--- src/rtl/sprite_lookup.sv ---
// rtl/sprite_lookup.sv - sprite register bank with sequential lowest-index coordinate match
module sprite_lookup #(
    parameter int          N_SPRITES   = 32,
    parameter int          IDX_W       = 5,
    parameter int          SPRITE_SIZE = 20,
    parameter logic [31:0] BG_CODE     = 32'h00000001
) (
    input  logic             clk,
    input  logic             reset,
    input  logic             wr_en,
    input  logic [IDX_W-1:0] wr_addr,
    input  logic [31:0]      wr_data,
    input  logic             lookup_req,
    input  logic [17:0]      check_value,
    output logic             lookup_busy,
    output logic             lookup_valid,
    output logic [31:0]      data_reg,
    output logic [IDX_W-1:0] hit_index
);

    localparam logic [0:0] S_IDLE = 1'b0;
    localparam logic [0:0] S_SCAN = 1'b1;

    logic [31:0]      regs [N_SPRITES];
    logic [0:0]       state;
    logic [IDX_W-1:0] idx;
    logic [8:0]       px;
    logic [8:0]       py;

    logic [31:0] cur;
    logic [9:0]  ox_end;
    logic [9:0]  oy_end;
    logic        hit;
    logic        last;

    // Box ends are formed at 10 bits so a sprite near 511 never wraps to low coordinates.
    always_comb begin
        cur    = regs[idx];
        ox_end = {1'b0, cur[26:18]} + 10'(SPRITE_SIZE);
        oy_end = {1'b0, cur[17:9]} + 10'(SPRITE_SIZE);
        hit    = cur[31]
                 && (px >= cur[26:18]) && ({1'b0, px} < ox_end)
                 && (py >= cur[17:9])  && ({1'b0, py} < oy_end);
        last   = (idx == IDX_W'(N_SPRITES - 1));
    end

    always_ff @(posedge clk or posedge reset) begin
        if (reset) begin
            for (int i = 0; i < N_SPRITES; i++) begin
                regs[i] <= '0;
            end
        end else if (wr_en) begin
            regs[wr_addr] <= wr_data;
        end
    end

    always_ff @(posedge clk or posedge reset) begin
        if (reset) begin
            state        <= S_IDLE;
            idx          <= '0;
            px           <= '0;
            py           <= '0;
            lookup_busy  <= 1'b0;
            lookup_valid <= 1'b0;
            data_reg     <= BG_CODE;
            hit_index    <= '0;
        end else begin
            lookup_valid <= 1'b0;
            case (state)
                S_IDLE: begin
                    if (lookup_req) begin
                        px          <= check_value[17:9];
                        py          <= check_value[8:0];
                        idx         <= '0;
                        lookup_busy <= 1'b1;
                        state       <= S_SCAN;
                    end
                end
                S_SCAN: begin
                    if (hit) begin
                        data_reg     <= cur;
                        hit_index    <= idx;
                        lookup_valid <= 1'b1;
                        lookup_busy  <= 1'b0;
                        state        <= S_IDLE;
                    end else if (last) begin
                        data_reg     <= BG_CODE;
                        hit_index    <= '0;
                        lookup_valid <= 1'b1;
                        lookup_busy  <= 1'b0;
                        state        <= S_IDLE;
                    end else begin
                        idx <= idx + 1'b1;
                    end
                end
                default: begin
                    state       <= S_IDLE;
                    lookup_busy <= 1'b0;
                end
            endcase
        end
    end

endmodule

--- config.mk ---
export PLATFORM = asap7
export DESIGN_NAME = sprite_lookup
export DESIGN_NICKNAME = d
export VERILOG_FILES = /design/src/rtl/sprite_lookup.sv
export SDC_FILE = /design/constraint.sdc
export NUM_CORES = 2
export LEC_CHECK = 0
export ABC_CLOCK_PERIOD_IN_PS = 8280
export CORE_UTILIZATION = 41
export CORNER = WC
export CTS_CLUSTER_SIZE = 40
export DETAILED_ROUTE_END_ITERATION = 7
export DONT_BUFFER_PORTS = 1
export PLACE_DENSITY = 0.67
export SYNTH_ARGS = -nofsm -noshare
export SYNTH_HDL_FRONTEND = slang
export SYNTH_SLANG_ARGS = --single-unit
--- constraint.sdc ---
# times in ps, capacitances in fF
create_clock -name clk -period 8280 [get_ports clk]
set_input_delay 1656 -clock clk [delete_from_list [all_inputs] [get_ports clk]]
set_output_delay 1656 -clock clk [all_outputs]
set_load 3 [all_outputs]
## Yosys cells after proc, flatten, opt, wreduce, memory -nomap -nowiden

Index checks and enable logic that the tools add are counted.
W data, S select, Z words.

| word-level totals | value |
|---|---|
| logic and storage cells | 93 |
| register bits after elaboration | 1,087 |

| cells by class | value |
|---|---|
| reduce and logical (&&, ||, !) cells | 10 |
| bitwise gates (word level) | 3 |
| mux-type cells | 25 |
| $add $sub $neg | 3 |
| order comparisons | 7 |
| equal/unequal tests | 5 |

Operator list:

| operator | number |
|---|---|
| $bwmux W1024 | 1 |
| $bmux W32 S5 | 1 |
| $demux W32 S5 | 1 |
| $mux W32 | 5 |
| $mux W5 | 5 |
| $add A9 B5 Y10 const B | 2 |
| $lt A9 B10 Y1 | 2 |
| $ge A9 B9 Y1 | 2 |
| $ge A6 B6 Y1 const B | 2 |
| $not A5 Y6 | 2 |
| $pmux W5 S2 | 1 |
| $mux W1 | 9 |
| $lt A6 B1 Y1 const B | 1 |
| $ne A2 B2 Y1 const B | 3 |
| $reduce_and A2 Y1 | 3 |
| $add A5 B1 Y5 const B | 1 |
| $eq A5 B5 Y1 const B | 1 |
| $logic_and A1 B1 Y1 | 5 |
| $pmux W1 S2 | 2 |
| $ne A3 B1 Y1 const B | 1 |
| $reduce_and A3 Y1 | 1 |
| $reduce_bool A2 Y1 | 1 |
| $not A1 Y1 | 1 |

## Logic depth before layout (Yosys ltp)

| logic depth | value |
|---|---|
| depth after elaboration | 11 |
| mapped depth | 19 |

## Worst setup path after synthesis

No wires, ideal clock.

| timing | value |
|---|---|
| path type | in2reg |
| start point | input wr_addr[3] |
| end point | register regs[257] in the netlist's numbering |
| arrival | 1,996.0 ps |
| cell stages on the path | 8 |
| data required time | 8,245.8 ps |
| path buffers | 3 |
| library setup time | 34.2 ps |
| setup slack | 6,249.8 ps |
| cells stage by stage | BUFx2 > INVx1 > AND3x1 > BUFx2 > NAND2x1 > BUFx2 > NAND2x1 > OA21x2 |

| between the ends | value |
|---|---|
| word-level cells in the longest chain between the ends | 6 |

RTL lines:

| what | RTL line | RTL |
|---|---|---|
| start, declared | 11 | `input logic [IDX_W-1:0] wr_addr,` |
| $not A5 Y6 (not written as such) (*) | 53 | `regs[wr_addr] <= wr_data;` |
| $ge A6 B6 Y1 (not written as such) or $lt A6 B1 Y1 (tied branches) | 53 |  |
| $logic_and A1 B1 Y1 (not written as such) | 53 |  |
| $mux W32 (not written as such) | 53 |  |
| $demux W32 S5 (*) | 53 |  |
| $bwmux W1024 (*) | 53 |  |
| end signal, assigned by index | 53 |  |
| end, declared | 24 | `logic [31:0] regs [N_SPRITES];` |

Every way passes the cells marked *; elsewhere a longest branch is shown, timed or not.
A chain may end at the register's enable or synchronous reset.

==> summary.md <==
| Metric | Value |
|---|---|
| GRT overflow | `0` |
| Average size of a mapped cell | `0.144 sq um` |
| Antenna Diode Count | `0` |
| Max Buffers Root-to-Sink | `3` |
| Routed Antenna Nets | `0` |
| I/O pin count | `98` |
| Most common cell in the netlist | `OA21x2` |
| Sw power | `0.000183 W` |
| Worst skew pair latency | `136 ps` |
| LEAKAGE | `8620 nW` |
| Number of clock sinks | `1,087` |
| CTS HTree Levels | `2` |
| Synth cell count leaders | `1,152 x OA21x2, 1,121 x NAND2x1, 1,087 x DFFASRHQNx1, 536 x BUFx2, 480 x AO21x1` |
| I/O Buffers | `0` |
| Period minus WS final | `2386 ps` |
| Setup Crit Path Kind | `input port to async pin` |
| Mapped Area | `856 sq um` |
| Register bit total from synthesis | `1,087` |
| Xor/xnor share of the synthesized area | `0.208%` |
| Sequential area share after synthesis | `48.1%` |
| Share of cells above drive strength 1 | `30.6%` |
| Largest family of logic cells by synthesized area | `compound AO/OA/AOI/OAI gates` |
| Hpwl dp | `12,800 um` |
| Synth area leader | `DFFASRHQNx1` |
| Slowest-stage cell, CP | `BUFx5` |
| CTS tree | `built` |
| Slowest stage delay, CP | `139 ps` |
| Synth top area cells | `DFFASRHQNx1 48%, OA21x2 14%, NAND2x1 11%` |
| Wire per inst | `3.05 um` |
| CTS Buf Count | `59` |
| Pwr dens | `575 mW/mm^2` |
| Yosys warns | `1` |
| Post-CTS Setup Repair Bufs | `0` |
| All-Layer GR Usage | `11.2%` |
| # hold bufs at CTS | `0` |
| Die Ht | `47.7 um` |
| Initial drt markers | `1,499` |
| Setup crit start kind | `input port` |
| PostCTS Resize Cnt | `0` |
| Final hold vios | `0` |
| Die width | `47.7 um` |
| Most used cell, CP | `BUFx5` |
| DR pass1 iterations | `6` |
| Vias | `60,198` |
| Outcome | `completed` |
| Reg clk slew, reported paths | `23 ps` |
| Clock share of power | `20.9%` |
| GP Congestion | `0.569` |
| First-pass GRT wire length | `31,800 um` |
| DRC Markers | `0` |
| Core region area | `0.00207 sq mm` |
| VDD IR max | `517 uV` |
| Rows | `168` |
| Initial Utilization | `41.3%` |
| Required @ worst endpoint | `8432 ps` |
| Switch share | `34.7%` |
| Top_reg_cell synth | `DFFASRHQNx1` |
| Reg power frac | `32.1%` |
| CP Max Fanout | `64` |
| RSZ-0062 raised after global routing | `false` |
| Mapped Cells | `5,964` |
| TNS Setup | `0 ps` |
| Simple-gate share of the synthesized area | `18.4%` |
| Gate power share | `47.0%` |
| FFs w/ async S/R, synth | `100%` |
| Area Overhead vs Synth | `7.10%` |
| Skew final | `13.5 ps` |
| Max frequency | `419 MHz` |
| CP cell instances | `INVx4 -> BUFx5 -> BUFx5 -> BUFx5 -> BUFx5 -> BUFx5` |
| Final setup fails | `0` |
| Slew Viols, Final | `0` |
| Routed wire length | `21,700 um` |
| Pin count of the biggest net entering global routing | `91` |
| Max cap viols | `0` |
| Number of fill cells in the layout | `9,915` |
| Die Area | `0.00227 sq mm` |
| Critical Path Sink Type | `async pin` |
| CP arrival | `2538 ps` |
| Relative slew margins | `10.4%` |
| Number of global-route vias before repair | `51,394` |
| Int Pwr | `0.000335 W` |
| Area share of fa/ha/maj cells after synthesis | `0.0920%` |
| Layout Nets | `6,722` |
| Util after Layout | `44.3%` |
| Compound-gate portion of the synthesized area | `26.2%` |
| Number of flip-flops in the largest register | `1,024` |
| Min-delay worst type | `register to register` |
| Tightest Pin Transition | `287 ps` |
| Period utilization | `28.8%` |
| Vias per Instance | `8.45` |
| Synth cell types | `46` |
| Share of the synthesized area in the top cell type | `48.1%` |
| Root buffer cell | `BUFx16f` |
==> final timing paths <==
| path | startpoint | end | slack [ps] | cells after the start |
|---|---|---|---|---|
| hold reg to reg | regs[325] | regs[325] | 82 | 1 |
| setup reg to reg | idx[0] | data_reg[17] | 6719 | 17 |
| min in group asynchronous | reset | regs[1005] | 1535 | 1 |
| setup / recovery | reset | regs[286] | 5894 | 6 |
| hold / removal | regs[325] | regs[325] | 82 | 1 |
| max in group clk | wr_addr[2] | regs[135] | 6100 | 7 |
==> metal layers <==
layer,track usage (%),wire (um)
M3,23.5,11000
M6,0,0
M7,0,0
M5,1.70,473
M4,1.83,2640
M2,27.4,7650
==> power by group through the flow <==
stage	combinational, W	sequential, W	clock, W
final	0.000248	0.000169	0.000110
after global placement	0.000243	0.000171	0
after CTS	0.000246	0.000169	0.000110
after global routing	0.000257	0.000171	0.000114
after floorplan	0.000223	0.000180	0
after detailed placement	0.000245	0.000171	0
==> cell usage in the layout (no fill, tap or decap), drive strengths merged, types with 182 or more instances in the layout <==
| master | count |
|---|---|
| OR3 | 182 |
| DFFASRHQN | 1087 |
| AND2 | 284 |
| OA21 | 1152 |
| NAND2 | 1122 |
| AO21 | 480 |
| BUF | 223 |
| TIEHI | 1087 |
| OA211 | 303 |
| INV | 372 |
==> stage by stage <==
stage / power (W) / cell area, sq um / hold WS [ps] / instances / worst slack (ps)
after floorplan: 0.000403 / 903 / 79.2 / 7050 / 54.9
after global placement: 0.000414 / 884 / 81.6 / 7023 / 5825
after detailed placement: 0.000416 / 884 / 82.3 / 7023 / 5829
after CTS: 0.000525 / 917 / 82.5 / 7128 / 5975
after global routing: 0.000542 / 917 / 86.1 / 7128 / 5879
final: 0.000527 / 917 / 82.4 / 7128 / 5894
==> logic make-up (layout without fill, tap and decap cells) <==
family | after synthesis | after routing
flops | 1087 | 1087
fa+ha+maj | 6 | 6
buf+inv | 938 | 595
xor+xnor | 11 | 11
other cells | 1 | 1087
simple gates | 1785 | 1785
compound gates | 2136 | 2136
==> worst max-delay path, delay by kind of cell <==
| family | cells | cell delay, ps |
|---|---|---|
| buffers and inverters | 6 | 736 |
==> final cells by class <==
class,count,area [sq um],area share (%)
Timing Repair Buffer,128,12.3,1.35
Inverter,362,16.1,1.75
Multi-Input combinational cell,3938,384,41.9
Sequential cell,1087,412,45.0
Tap cell,421,12.3,1.34
Clock buffer,95,31.4,3.43
Clock inverter,10,0.831,0.0907
Tie cell,1087,47.5,5.19
(Power assumes the default switching activity.)
